===== config.mk =====
export PLATFORM = asap7
export DESIGN_NAME = binary_search_ctrl
export DESIGN_NICKNAME = d
export VERILOG_FILES = /design/src/rtl/binary_search_ctrl_pkg.sv /design/src/rtl/binary_search_ctrl_next_bounds.sv /design/src/rtl/binary_search_ctrl.sv
export SDC_FILE = /design/constraint.sdc
export NUM_CORES = 1
export LEC_CHECK = 0
export ABC_AREA = 1
export BUFFER_PORTS_ARGS = -buffer_cell BUFx2_ASAP7_75t_R
export CORE_ASPECT_RATIO = 0.6
export CORE_UTILIZATION = 48
export CORNER = BC
export CTS_CLUSTER_SIZE = 16
export DETAILED_ROUTE_END_ITERATION = 8
export GPL_TIMING_DRIVEN = 0
export PLACE_DENSITY_LB_ADDON = 0.3
export SYNTH_ARGS = -nofsm -noshare
export SYNTH_HDL_FRONTEND = slang
export SYNTH_SLANG_ARGS = --single-unit

===== constraint.sdc =====
# times in ps, capacitances in fF
create_clock -name clk -period 442 [get_ports clk]
set_input_delay 110.5 -clock clk [delete_from_list [all_inputs] [get_ports clk]]
set_output_delay 110.5 -clock clk [all_outputs]
set_load 1 [all_outputs]

===== src/rtl/binary_search_ctrl_pkg.sv =====
// Shared definitions for the binary search controller: FSM state encoding,
// default operand width and the comparator flag sanity check.
package binary_search_ctrl_pkg;

  localparam int DEFAULT_WIDTH = 8;

  typedef enum logic [1:0] {
    ST_IDLE  = 2'd0,
    ST_PROBE = 2'd1,
    ST_DONE  = 2'd2
  } state_e;

  // The external comparator is trusted only when exactly one flag is high.
  function automatic logic flags_onehot(input logic less, input logic greater,
                                        input logic equal);
    logic [2:0] f;
    f = {less, greater, equal};
    return (f == 3'b100) || (f == 3'b010) || (f == 3'b001);
  endfunction

endpackage


===== src/rtl/binary_search_ctrl_next_bounds.sv =====
// Next-bounds datapath for one binary search step: narrows [lo, hi] from the
// comparator direction, flags an empty interval and forms the next midpoint.
// lo is unsigned (0 .. 2^WIDTH) and hi is signed (-1 .. 2^WIDTH-1); both fit in
// WIDTH+1 bits, so stepping past either end of the range never wraps.
module bsc_next_bounds
  import binary_search_ctrl_pkg::*;
#(
  parameter int WIDTH = DEFAULT_WIDTH
) (
  input  logic [WIDTH:0]   lo_i,
  input  logic [WIDTH:0]   hi_i,
  input  logic [WIDTH-1:0] trial_i,
  input  logic             less_i,
  input  logic             greater_i,
  output logic [WIDTH:0]   lo_o,
  output logic [WIDTH:0]   hi_o,
  output logic [WIDTH-1:0] trial_o,
  output logic             empty_o
);

  localparam logic [WIDTH:0] ONE_W = (WIDTH+1)'(1);

  logic        [WIDTH:0]   lo_n;
  logic signed [WIDTH:0]   hi_n;
  logic signed [WIDTH+1:0] lo_ext;
  logic signed [WIDTH+1:0] hi_ext;
  logic signed [WIDTH+1:0] sum_s;

  // Bound update, emptiness test and midpoint of the narrowed interval.
  always_comb begin
    lo_n = lo_i;
    hi_n = signed'(hi_i);
    if (less_i) begin
      lo_n = {1'b0, trial_i} + ONE_W;
    end
    if (greater_i) begin
      hi_n = signed'({1'b0, trial_i}) - signed'(ONE_W);
    end
    // Widen by one bit with each bound's own signedness before comparing.
    lo_ext  = signed'({1'b0, lo_n});
    hi_ext  = signed'({hi_n[WIDTH], hi_n});
    empty_o = lo_ext > hi_ext;
    // Only meaningful when the interval is non-empty; then the sum is in range.
    sum_s   = lo_ext + hi_ext;
    trial_o = WIDTH'(sum_s >>> 1);
    lo_o    = lo_n;
    hi_o    = hi_n;
  end

endmodule


===== src/rtl/binary_search_ctrl.sv =====
// Binary search controller: drives a registered probe value into an external
// magnitude comparator and walks [lo, hi] until it hits equal, the interval
// empties, or the comparator returns an invalid flag combination.
module binary_search_ctrl
  import binary_search_ctrl_pkg::*;
#(
  parameter int WIDTH = DEFAULT_WIDTH
) (
  input  logic                        clk,
  input  logic                        rst_n,
  input  logic                        start,
  output logic [WIDTH-1:0]            trial,
  input  logic                        cmp_less,
  input  logic                        cmp_greater,
  input  logic                        cmp_equal,
  output logic                        busy,
  output logic                        done,
  output logic                        found,
  output logic                        err,
  output logic [WIDTH-1:0]            result,
  output logic [$clog2(WIDTH+2)-1:0]  probes
);

  localparam int CNT_W = $clog2(WIDTH+2);
  localparam logic [WIDTH:0]   HI_INIT    = {1'b0, {WIDTH{1'b1}}};
  localparam logic [WIDTH-1:0] TRIAL_INIT = {1'b0, {(WIDTH-1){1'b1}}};

  state_e             state_q, state_d;
  logic [WIDTH:0]     lo_q, lo_d;
  logic [WIDTH:0]     hi_q, hi_d;
  logic [WIDTH-1:0]   trial_q, trial_d;
  logic [CNT_W-1:0]   cnt_q, cnt_d;
  logic               found_q, found_d;
  logic               err_q, err_d;
  logic [WIDTH-1:0]   result_q, result_d;

  logic [WIDTH:0]     nb_lo;
  logic [WIDTH:0]     nb_hi;
  logic [WIDTH-1:0]   nb_trial;
  logic               nb_empty;
  logic               flags_ok;

  bsc_next_bounds #(
    .WIDTH     (WIDTH)
  ) u_next_bounds (
    .lo_i      (lo_q),
    .hi_i      (hi_q),
    .trial_i   (trial_q),
    .less_i    (cmp_less),
    .greater_i (cmp_greater),
    .lo_o      (nb_lo),
    .hi_o      (nb_hi),
    .trial_o   (nb_trial),
    .empty_o   (nb_empty)
  );

  assign flags_ok = flags_onehot(cmp_less, cmp_greater, cmp_equal);

  // FSM next-state and search bookkeeping.
  always_comb begin
    state_d  = state_q;
    lo_d     = lo_q;
    hi_d     = hi_q;
    trial_d  = trial_q;
    cnt_d    = cnt_q;
    found_d  = found_q;
    err_d    = err_q;
    result_d = result_q;
    case (state_q)
      ST_IDLE: begin
        if (start) begin
          state_d  = ST_PROBE;
          lo_d     = '0;
          hi_d     = HI_INIT;
          trial_d  = TRIAL_INIT;
          cnt_d    = '0;
          found_d  = 1'b0;
          err_d    = 1'b0;
          result_d = '0;
        end
      end
      ST_PROBE: begin
        cnt_d = cnt_q + CNT_W'(1);
        if (!flags_ok) begin
          // Result stays at its cleared value; found already 0 from start.
          err_d   = 1'b1;
          found_d = 1'b0;
          state_d = ST_DONE;
        end else if (cmp_equal) begin
          result_d = trial_q;
          found_d  = 1'b1;
          state_d  = ST_DONE;
        end else begin
          lo_d = nb_lo;
          hi_d = nb_hi;
          if (nb_empty) begin
            state_d = ST_DONE;
          end else begin
            trial_d = nb_trial;
          end
        end
      end
      ST_DONE: begin
        state_d = ST_IDLE;
      end
      default: begin
        state_d = ST_IDLE;
      end
    endcase
  end

  // State and datapath registers; reset aborts any search in flight.
  always_ff @(posedge clk or negedge rst_n) begin
    if (!rst_n) begin
      state_q  <= ST_IDLE;
      lo_q     <= '0;
      hi_q     <= '0;
      trial_q  <= '0;
      cnt_q    <= '0;
      found_q  <= 1'b0;
      err_q    <= 1'b0;
      result_q <= '0;
    end else begin
      state_q  <= state_d;
      lo_q     <= lo_d;
      hi_q     <= hi_d;
      trial_q  <= trial_d;
      cnt_q    <= cnt_d;
      found_q  <= found_d;
      err_q    <= err_d;
      result_q <= result_d;
    end
  end

  assign trial  = trial_q;
  assign busy   = (state_q != ST_IDLE);
  assign done   = (state_q == ST_DONE);
  assign found  = found_q;
  assign err    = err_q;
  assign result = result_q;
  assign probes = cnt_q;

endmodule


Word level (Yosys, flattened, before mapping)
Index checks and enable logic that the tools add are counted.
{ "word_totals": {"word_cells": 70, "rom_bits": 0, "n_memories": 0, "register_bits": 42, "mem_bits_rw": 0, "inputBits": 6, "latch_bits": 0} }
{ "classes": {"mux": 32, "n_div": 0, "magnitude_cmp": 1, "n_bitwise": 0, "n_mul": 0, "n_eq_ne": 13, "n_reduce_logical": 12, "shift": 0, "add_sub_neg": 4} }
{ "ops": {"columns": ["cell", "n"], "rows": [
  ["$mux 9", 8],
  ["$mux 8", 7],
  ["$pmux 9 s2", 2],
  ["$pmux 8 s2", 2],
  ["$ne 2x2->1 const B", 6],
  ["$gt 10x9->1", 1],
  ["$add 8x1->9 const B", 1],
  ["$add 9x9->9", 1],
  ["$sub 8x1->9 const B", 1],
  ["$mux 2", 4],
  ["$pmux 4 s2", 1],
  ["$reduce_and 4->1", 2],
  ["$reduce_and 3->1", 2],
  ["$reduce_and 5->1", 1],
  ["$add 4x1->4 const B", 1],
  ["$mux 1", 4],
  ["$mux 4", 1],
  ["$ne 4x4->1 const B", 1],
  ["$pmux 1 s2", 2],
  ["$pmux 2 s2", 1],
  ["$reduce_and 2->1", 2],
  ["$reduce_bool 2->1", 2],
  ["$eq 3x1->1 const B", 1],
  ["$eq 3x2->1 const B", 1],
  ["6 further kinds", 7]
]} }

Depth between registers and ports, before layout
Gate-level depths: netlist of run 1.
{ "logic_depth": {"word_depth": 7, "depth_mapped": 17, "depth_no_buf": 16} }

Cells and area by module
Synthesis of run 1 repeated with hierarchy kept, for this count alone.
{ "hier_totals": {"cells_unflattened": 439, "area_unflattened_um2": 55.229} }
{ "modules_own_cells": {"columns": ["mod", "area_per_inst_um2", "cells_each", "seq_area_each_um2", "instances"], "rows": [
  ["binary_search_ctrl", 37.164, 253, 15.921, 1],
  ["bsc_next_bounds", 18.065, 186, 0.000, 1]
]} }

Least setup slack after synthesis of run 1
OpenSTA, ideal clock, no wires.
{ "synth_timing": {"path_type": "input to register", "start": "input port cmp_greater", "end": "register trial_q[7], in the netlist trial[7]", "arrival_time_ps": 351.1, "cell_stages": 15, "setup_ps": 15.0, "slack_ps": 75.9, "path_cell_list": "INVx2 > AND2x2 > AOI21x1 > INVx1 > MAJx2 > MAJx2 > AO21x1 > AOI22x1 > FAx1 > MAJx2 > OAI21x1 > OAI21x1 > AOI21x1 > NAND2x1 > NAND2x1"} }
{ "synth_between": {"elab_chain_len": 6, "word_cells_on_any_way": 15} }
{ "synth_lines": {"columns": ["element", "line", "source"], "rows": [
  ["start, declared", "binary_search_ctrl.sv:14", "input logic cmp_greater,"],
  ["$mux 9", "binary_search_ctrl_next_bounds.sv:36", "if (greater_i) begin"],
  ["$add 9x9->9", "binary_search_ctrl_next_bounds.sv:44", "sum_s = lo_ext + hi_ext;"],
  ["$mux 8", "binary_search_ctrl.sv:96", "if (nb_empty) begin"],
  ["$mux 8", "binary_search_ctrl.sv:89", "end else if (cmp_equal) begin"],
  ["$mux 8", "binary_search_ctrl.sv:84", "if (!flags_ok) begin"],
  ["$pmux 8 s2", "binary_search_ctrl.sv:69", "case (state_q)"],
  ["end signal, assigned", "binary_search_ctrl.sv:127", "trial_q <= trial_d;"],
  ["end, declared", "binary_search_ctrl.sv:31", "logic [WIDTH-1:0] trial_q, trial_d;"]
]} }
Several ways; a longest one is shown, not always the timed one. The select of a mux whose other input is x is not followed.
A chain may end at the register's enable or synchronous reset.

Worst setup path in the final report of run 1
Ends and elaborated chain as after synthesis.

==> flow_summary.ini, run 1 <==
[timing]
relSlewSlack_pct = 57.0
finalHoldViolations = 0
setup_viol = 0
rsz0062_at_grt = false
fin_tns_setup_ps = 0
fin_crit_sh_pct = 81.8
tightest_slew_ps = 138
drv_slew = 0
finalClockSkew_ps = 3.07
max_freq_mhz = 2760
fin_ws_ps = 80.3
period_minus_slack_ps = 362

[cts]
clockBufferDepth = 2
numCtsBuffers = 5
h-tree-depth = 2
cts_tree = done
cts.repair.resized = 0
clk_pin_slew_worst_paths_ps = 19
root_buffer = BUFx4
worstSkewPairLatency_ps = 43
post_cts.repair.setup_buffers = 0
ctsHoldBuffers = 0
cts_sinks = 42

[status]
status = completed

[detailed_routing]
drtPass1Iterations = 4
vias_per_cell = 6.91
antenna_left = 0
wl_m4_um = 111
wl_m2_um = 413
m3_length_um = 412
drt_iter0_markers = 60
wl_um = 960
vias = 3350
drt-wirelength-per-cell_um = 1.98
drc = 0

[synthesis]
synth-seq-cells = 42
synth.avg_cell_area_um2 = 0.134
ys_top_cells_by_area = DFFASRHQNx1 34%, AOI21x1 9.0%, NAND2x1 7.1%
synth_cell_type_count = 34
synth-async-reset-ratio_pct = 100
ys_seq_area_share_pct = 33.9
synthesis.area_um2 = 46.9
synth_top_cell_by_area = DFFASRHQNx1
yosysWarnings = 1
syn_inst = 351
synth_top_area_share_pct = 33.9
synth_ff_type = DFFASRHQNx1

[grt]
grt_use_total_pct = 8.59
grt_pass1_wl_mm = 1.50
grt_max_degree = 43
overflow = 0
first_global_vias = 3011

[run]
maxCapViolations = 0

[cells_and_area]
drive_above_1_share_pct = 23.5
fillers = 494
mostFrequentLayoutCell = INVx1
final_nets = 439
layout_common_cells = 57 x INVx1, 42 x DFFASRHQNx1, 42 x TIEHIx1
num_antenna_cells = 0
synthToLayoutAreaGrowth_pct = 14.0

[die]
initial_utilization_pct = 48.9
dieHeight_um = 9.66
num_io_pins = 30
core_um2 = 95.9
row_count = 28
dieWidth_um = 14.8
dieArea_um2 = 143

[placement]
port_buffers = 29
dpl_worst_slack_ps = 36.7
gp_congestion = 0.555
hpwl_um = 765

[pwr]
power.leakage_nw = 28.2
vdd_ir_drop_max_uv = 4700
powerDensity_mw_per_mm2 = 22200

[critical_path]
worst_setup_path_end_kind = register
critPathRequiredTime_ps = 472
critPathLaunchType = primary input
crit_type = in2reg
critical_path.max_fanout = 10
worstPathArrival_ps = 392

[worst_hold_path]
holdCritPathClass = reg2reg
-- layer usage --
layer / track usage [%] / part of all wire (%)
M3: 15.0 / 43
M6: 0 / 0
M2: 22.5 / 43
M4: 3.17 / 12
M7: 0 / 0
M5: 1.35 / 2.3
-- critical path: stages --
cell	delay (ps)
BUFx2	15
INVx2	18
AND2x2	23
AOI21x1	14
INVx1	21
MAJx2	24
MAJx2	18
AO21x1	18
AOI22x1	15
FAx1	27
MAJx2	30
OAI21x1	13
OAI21x1	10
AOI21x1	13
NAND2x1	8
NAND2x1	10
-- path summary, 6_finish.rpt --
| check | startpoint | endpoint | slack (ps) | cells past startpoint |
|---|---|---|---|---|
| worst max-delay path | cmp_greater | trial[7] | 80 | 16 |
| worst min-delay path | err | err | 39 | 1 |
| worst max register to register | trial[0] | trial[7] | 101 | 16 |
| worst min register to register | err | err | 39 | 1 |
| max in group asynchronous | rst_n | hi_q[0] | 322 | 1 |
| min in group asynchronous | rst_n | result[6] | 90 | 1 |
-- power breakdown --
part / internal (mW) / switching (mW)
logic: 0.313 / 0.531
registers: 0.197 / 0.0426
clock network: 0.0540 / 0.0509
total: 0.564 / 0.624
-- sequential cells by signal (all words and copies together), names as in the netlist --
register,flops
hi_q,9
lo_q,9
err,1
trial,8
probes,4
result,8
state_q,2
found,1
-- synth_stat cells, types with 4 or more instances --
| library cell | number |
|---|---|
| NAND2x1 | 38 |
| INVx1 | 57 |
| BUFx6f | 4 |
| AND3x1 | 6 |
| AOI21x1 | 36 |
| XOR2x2 | 7 |
| AND2x2 | 9 |
| NAND2x2 | 6 |
| NOR2x1 | 24 |
| OAI22x1 | 7 |
| NOR2x2 | 6 |
| AOI22x1 | 9 |
| AO22x1 | 11 |
| AO21x1 | 7 |
| NOR3x1 | 10 |
| INVx2 | 12 |
| OA21x2 | 6 |
| BUFx2 | 4 |
| OAI21x1 | 24 |
| FAx1 | 5 |
| DFFASRHQNx1 | 42 |
-- cell families (layout without fill, tap and decap cells) --
group	Yosys count	in the layout	share of synthesized area (%)
other cells	1	42	0.0933
fa+ha+maj	8	8	3.02
simple gates	107	107	23.7
xor+xnor	12	12	4.20
compound gates	101	101	25.8
flops	42	42	33.9
buf+inv	80	117	9.23
-- stage by stage --
stage                     instance area (µm²)  hold WS [ps]  std cells  power, mW  utilization (%)
after floorplan                          48.7          37.0        392      0.973                -
after global placement                   52.4          38.4        477       1.08             54.7
after detailed placement                 52.4          38.4        477       1.09             54.7
after CTS                                53.5          38.6        485       1.19             55.7
after global routing                     53.5          40.0        485       1.23             55.7
final                                    53.5          38.8        485       1.19             55.7
-- layout make-up --
type	instances	area, µm²	area share [%]
plain buffers	10	1.05	1.96
clock buffers	7	0.919	1.72
clock inverters	1	0.0875	0.164
inverters	70	3.28	6.14
multi-input cells	228	26.6	49.8
flip-flops and latches	42	15.9	29.8
well taps	56	1.63	3.06
tie cells	42	1.84	3.44
repair buffers	29	2.11	3.96
(Power assumes the default switching activity.)
==> run 2: changes to the inputs <==
clock period = 330 ps   (was 442 ps; I/O delays follow)
==> flow_summary.ini, run 2 (same netlist as run 1, synthesis figures left out) <==
[detailed_routing]
m3_length_um = 424
wl_m2_um = 428
drt_iter0_markers = 35
vias = 3403
drtPass1Iterations = 4
highest_layer = M5
drt-wirelength-per-cell_um = 1.93
drc = 0
wl_um = 984
wl_m4_um = 111
antenna_left = 0
vias_per_cell = 6.69

[placement]
gp_congestion = 0.570
port_buffers = 29
place_area_um2 = 52.5
hpwl_um = 742

[die]
row_count = 28
core_um2 = 95.9
dieWidth_um = 14.8
dieHeight_um = 9.66
num_io_pins = 30
initial_utilization_pct = 48.9
dieArea_um2 = 143

[cts]
h-tree-depth = 2
worstSkewPairLatency_ps = 44
cts_sinks = 42
clk_pin_slew_worst_paths_ps = 19
root_buffer = BUFx4
cts_tree = done
clockBufferDepth = 2
numCtsBuffers = 5

[pwr]
powerDensity_mw_per_mm2 = 30100
vdd_ir_drop_max_uv = 7780
power_mw = 1.67
power.leakage_nw = 30.5

[cells_and_area]
final_nets = 463
utilization_pct = 57.8
synthToLayoutAreaGrowth_pct = 18.3
reg_top3 = hi_q (9), lo_q (9)
regArea_um2 = 15.9
drive_above_1_share_pct = 28.5
num_antenna_cells = 0
mostFrequentLayoutCell = INVx1
multi_input_area_um2 = 26.7
fillers = 500
layout_common_cells = 55 x INVx1, 42 x DFFASRHQNx1, 42 x TIEHIx1
fin_area_um2 = 55.5

[timing]
fin_tns_setup_ps = 0
finalClockSkew_ps = 2.75
finalHoldViolations = 0
rsz0062_at_grt = true
hold-worst-slack_ps = 38.8
fin_crit_sh_pct = 98.3
drv_slew = 0
setup_viol = 0
period_minus_slack_ps = 324
tightest_slew_ps = 144
relSlewSlack_pct = 54.9
max_freq_mhz = 3080

[critical_path]
worstPathArrival_ps = 355
critical_path.max_fanout = 8
r2r_slack_ps = 6
crit_type = reg2reg
r2r-start = trial[0]
critPathLaunchType = register
startpoint = trial[0]
critPathRequiredTime_ps = 361
worst_setup_path_end_kind = register

[worst_hold_path]
hp-start = hi_q[1]
holdCritPathClass = reg2reg

[grt]
overflow = 0
grt_pass1_wl_mm = 1.50
grt_max_degree = 43
grt_use_total_pct = 8.69
first_global_vias = 2944

[status]
status = completed

[run]
maxCapViolations = 0
==> run 2: path summary, 6_finish.rpt <==
check                           endpoint  depth (start not counted)
worst max-delay path            trial[7]                         17
worst min-delay path             hi_q[1]                          1
worst max register to register  trial[7]                         17
worst min register to register   hi_q[1]                          1
max in group asynchronous        hi_q[2]                          1
min in group asynchronous        hi_q[6]                          1
==> run 2: cell type report <==
type                    instances  share of cell area [%]
clock inverters                 2                   0.289
plain buffers                  10                    2.00
flip-flops and latches         42                    28.7
well taps                      56                    2.94
inverters                      70                    5.96
clock buffers                   6                    1.05
multi-input cells             228                    48.2
tie cells                      42                    3.31
repair buffers                 53                    7.59
==> run 2: per-stage QoR <==
step | cells | setup slack, ps
after detailed placement | 477 | -44.9
after global placement | 477 | -42.1
final | 509 | 5.75
after CTS | 485 | 0.449
after floorplan | 392 | 0.691
after global routing | 509 | -5.38
==> run 2: metal layers <==
layer | vias up | global-route usage (%)
M1 | 1274 | -
M2 | 1911 | 23.4
M3 | 192 | 15.0
M4 | 26 | 2.80
M5 | 0 | 1.26
M6 | 0 | 0
M7 | - | 0
==> run 2: what timing repair did <==
action                     CTS  global route
hold buffers                 0             0
gates resized for setup      1             3
setup endpoints to repair    2             4
setup buffers                0            24
pin swaps                    0            12
==> run 2: worst max-delay path, cell delays in order (launching register included) <==
cell and delay (ps):
DFFASRHQNx1 44, BUFx6f 18, NOR2x2 16, INVx4 11, NAND2x2 7, AOI21x1 14, INVx2 10, MAJx2 20
MAJx2 19, AO21x1 19, AOI22x1 15, FAx1 28, MAJx2 32, OAI21x1 13, OAI21x1 9, AOI21x1 12
NAND2x1 8, NAND2x1 9
==> run 2: where the power goes <==
group | total (mW) | internal (mW) | switching [mW] | leakage [nW]
Sequential | 0.317 | 0.264 | 0.0529 | 4.74
Combinational | 1.24 | 0.500 | 0.740 | 25.2
Clock | 0.113 | 0.0439 | 0.0689 | 0.538
Total | 1.67 | 0.808 | 0.862 | 30.5
==> run 3: changes to the inputs <==
GPL_ROUTABILITY_DRIVEN = 0   (was not set)
SYNTH_HIERARCHICAL = 1   (was not set)
SYNTH_MINIMUM_KEEP_SIZE = 0   (was not set)
==> flow_summary.ini, run 3 <==
[detailed_routing]
vias_per_cell = 6.76
antenna_left = 0
drc = 0
drt_iter0_markers = 63
vias = 4042
drtPass1Iterations = 4
drt-wirelength-per-cell_um = 1.89
wl_mm = 1.13

[worst_hold_path]
holdCritPathClass = reg2reg
holdPathStages = 1
hp-start = trial[6]
whs_endpoint = result[6]

[cells_and_area]
drive_above_1_share_pct = 32.2
num_antenna_cells = 0
reg_top3 = hi_q (9), lo_q (9)
utilization_pct = 57.8
synthToLayoutAreaGrowth_pct = 16.8
final_nets = 547
layout_common_cells = 61 x INVx1, 52 x OAI21x1, 43 x NAND2x1
fin_area_um2 = 64.5
mostFrequentLayoutCell = INVx1

[synthesis]
synth_cell_type_count = 31
synth-simple-area-share_pct = 33.0
syn_inst = 439
synth_ff_type = DFFASRHQNx1
yosysWarnings = 33
synth-compound-area-share_pct = 22.0
synthTopCellsByCount = 70 x INVx1, 52 x OAI21x1, 43 x NAND2x1
synth_adder_area_share_pct = 1.82
ys_seq_area_share_pct = 28.8
synth-seq-cells = 42
synth.avg_cell_area_um2 = 0.126
synth-xor-area-share_pct = 3.80
synth_comb_area_leader = simple AND/OR/NAND/NOR gates
synth_top_cell_by_area = DFFASRHQNx1
synth_top_area_share_pct = 28.8
synthesis.area_um2 = 55.2
synth-async-reset-ratio_pct = 100
ys_top_cells_by_area = DFFASRHQNx1 29%, OAI21x1 11%, NAND2x1 6.8%
synth_most_common_cell = INVx1

[cts]
worstSkewPairLatency_ps = 44
cts_tree = done
numCtsBuffers = 5
clockBufferDepth = 2
h-tree-depth = 2
clk_pin_slew_worst_paths_ps = 20
ctsHoldBuffers = 0
cts_sinks = 42
root_buffer = BUFx4

[placement]
hpwl_um = 850
place_area_um2 = 61.0
port_buffers = 29

[pwr]
power_frac_seq_pct = 17.2
vdd_ir_drop_max_uv = 6590
comb_power_share_pct = 75.4
p_int_mw = 0.945
powerDensity_mw_per_mm2 = 29500
power.leakage_nw = 36.2
power.switching_mw = 0.959
p_clk_share_pct = 7.5
swShare_pct = 50.4

[critical_path]
slowest_stage = DFFASRHQNx1
rr_worst_depth = 14
r2r-start = trial[1]
critPathRequiredTime_ps = 360
cp_top_family = simple AND/OR/NAND/NOR gates
slowest_delay_ps = 47
crit_top_cell = NOR2x1
r2r_slack_ps = 4
worstPathArrival_ps = 355
critPathLaunchType = register
path_cells = INVx2, NAND2x2, BUFx6f, NOR2x2, XNOR2x1, AOI21x1, XOR2x2, NOR2x1, NAND3x1, NOR2x1, OAI21x1, NOR3x1, BUFx3, NOR2x1
crit_type = reg2reg
critical_path.max_fanout = 4
r2r-end = state_q[1]
crit_buf_inv = 3
worst_setup_path_end_kind = register

[grt]
grt_max_degree = 43
grt_use_total_pct = 8.45
first_global_vias = 3494
overflow = 0
grt_pass1_wl_mm = 1.77

[timing]
fin_crit_sh_pct = 98.7
max_freq_mhz = 3070
setup_viol = 0
fin_tns_setup_ps = 0
drv_slew = 0
finalClockSkew_ps = 3.02
tightest_slew_ps = 142
rsz0062_at_grt = true
relSlewSlack_pct = 55.6
hold-worst-slack_ps = 37.5
finalHoldViolations = 0
period_minus_slack_ps = 326

[die]
core_um2 = 112
row_count = 30
dieWidth_um = 15.8
dieArea_um2 = 163
initial_utilization_pct = 49.5
num_io_pins = 30
dieHeight_um = 10.3

[run]
maxCapViolations = 0

[status]
status = completed
run 3: changes by cell type after synthesis, moves of 5 or more:
cell,delta
OR2x2,+17
NAND2x1,+5
AND3x1,+10
BUFx2,+10
NAND2x2,+17
AO22x1,-11
NOR3x1,-9
AOI21x1,-6
NAND3x1,+20
INVx2,-9
AOI22x1,-9
NOR2x1,+9
INVx1,+13
OAI21x1,+28
run 3: cell families after synthesis:
| family | after synthesis |
|---|---|
| and+or+nand+nor | 171 |
| AOI/OAI and AO/OA | 105 |
| buffers and inverters | 101 |
| DFF | 42 |
| xor gates and xnor gates | 13 |
| adders and majority gates | 6 |
| other | 1 |
run 3: layout make-up:
| type | count | area (µm²) |
|---|---|---|
| inverter | 78 | 3.83 |
| multi-input combinational | 297 | 34.0 |
| tap | 60 | 1.75 |
| sequential | 42 | 15.9 |
| timing repair buffer | 52 | 4.18 |
| tie | 42 | 1.84 |
| buffer | 20 | 2.01 |
| clock buffer | 7 | 0.977 |
| fill | 612 | 47.0 |
run 3: what timing repair did:
action / in CTS / in global routing
endpoints found under the hold margin: 0 / 0
setup buffers: 5 / 18
endpoints found under the setup margin: 10 / 8
pin swaps: 5 / 13
resized for setup: 7 / 11
gates cloned: 1 / 1
run 3: power by group through the flow:
stage          logic (mW)  registers [mW]  clock network (mW)
4_1_cts              1.35           0.325               0.144
5_1_grt              1.49           0.331               0.150
3_3_place_gp         1.32           0.327                   0
2_1_floorplan        1.18           0.324                   0
3_5_place_dp         1.33           0.329                   0
6_report             1.44           0.327               0.142
run 3: worst register-to-register path: cells and delay by family (launching register included):
kind	cells	stage delay, ps
and+or+nand+nor	7	113
buffers and inverters	3	52
AOI/OAI and AO/OA	2	44
DFF	1	47
xor gates and xnor gates	2	57
run 3: metal layers:
metal / track usage, % / up-vias / routed length, µm
M7: 0 / - / 0
M6: 0 / 0 / 2
M5: 0.907 / 2 / 11
M4: 2.22 / 21 / 149
M3: 14.1 / 266 / 477
M2: 24.2 / 2228 / 488
M1: - / 1525 / -
run 3: how the worst max path moves through the flow:
stage	slack, ps	endpoint	depth (start not counted)	from
detailed placement	-47	trial[1]	15	cmp_less
CTS	1	trial[5]	16	trial[0]
finish	4	state_q[1]	14	trial[1]
global route	-3	state_q[1]	14	trial[1]
floorplan	0.4	trial[0]	14	cmp_less
global placement	-45	trial[1]	15	cmp_less
run 3: stage by stage:
stage / setup WS, ps / total power [mW] / std cells
after floorplan: 0.360 / 1.50 / 480
after global placement: -45.2 / 1.64 / 569
after detailed placement: -46.7 / 1.66 / 569
after CTS: 1.45 / 1.82 / 581
after global routing: -2.69 / 1.97 / 598
final: 4.37 / 1.90 / 598
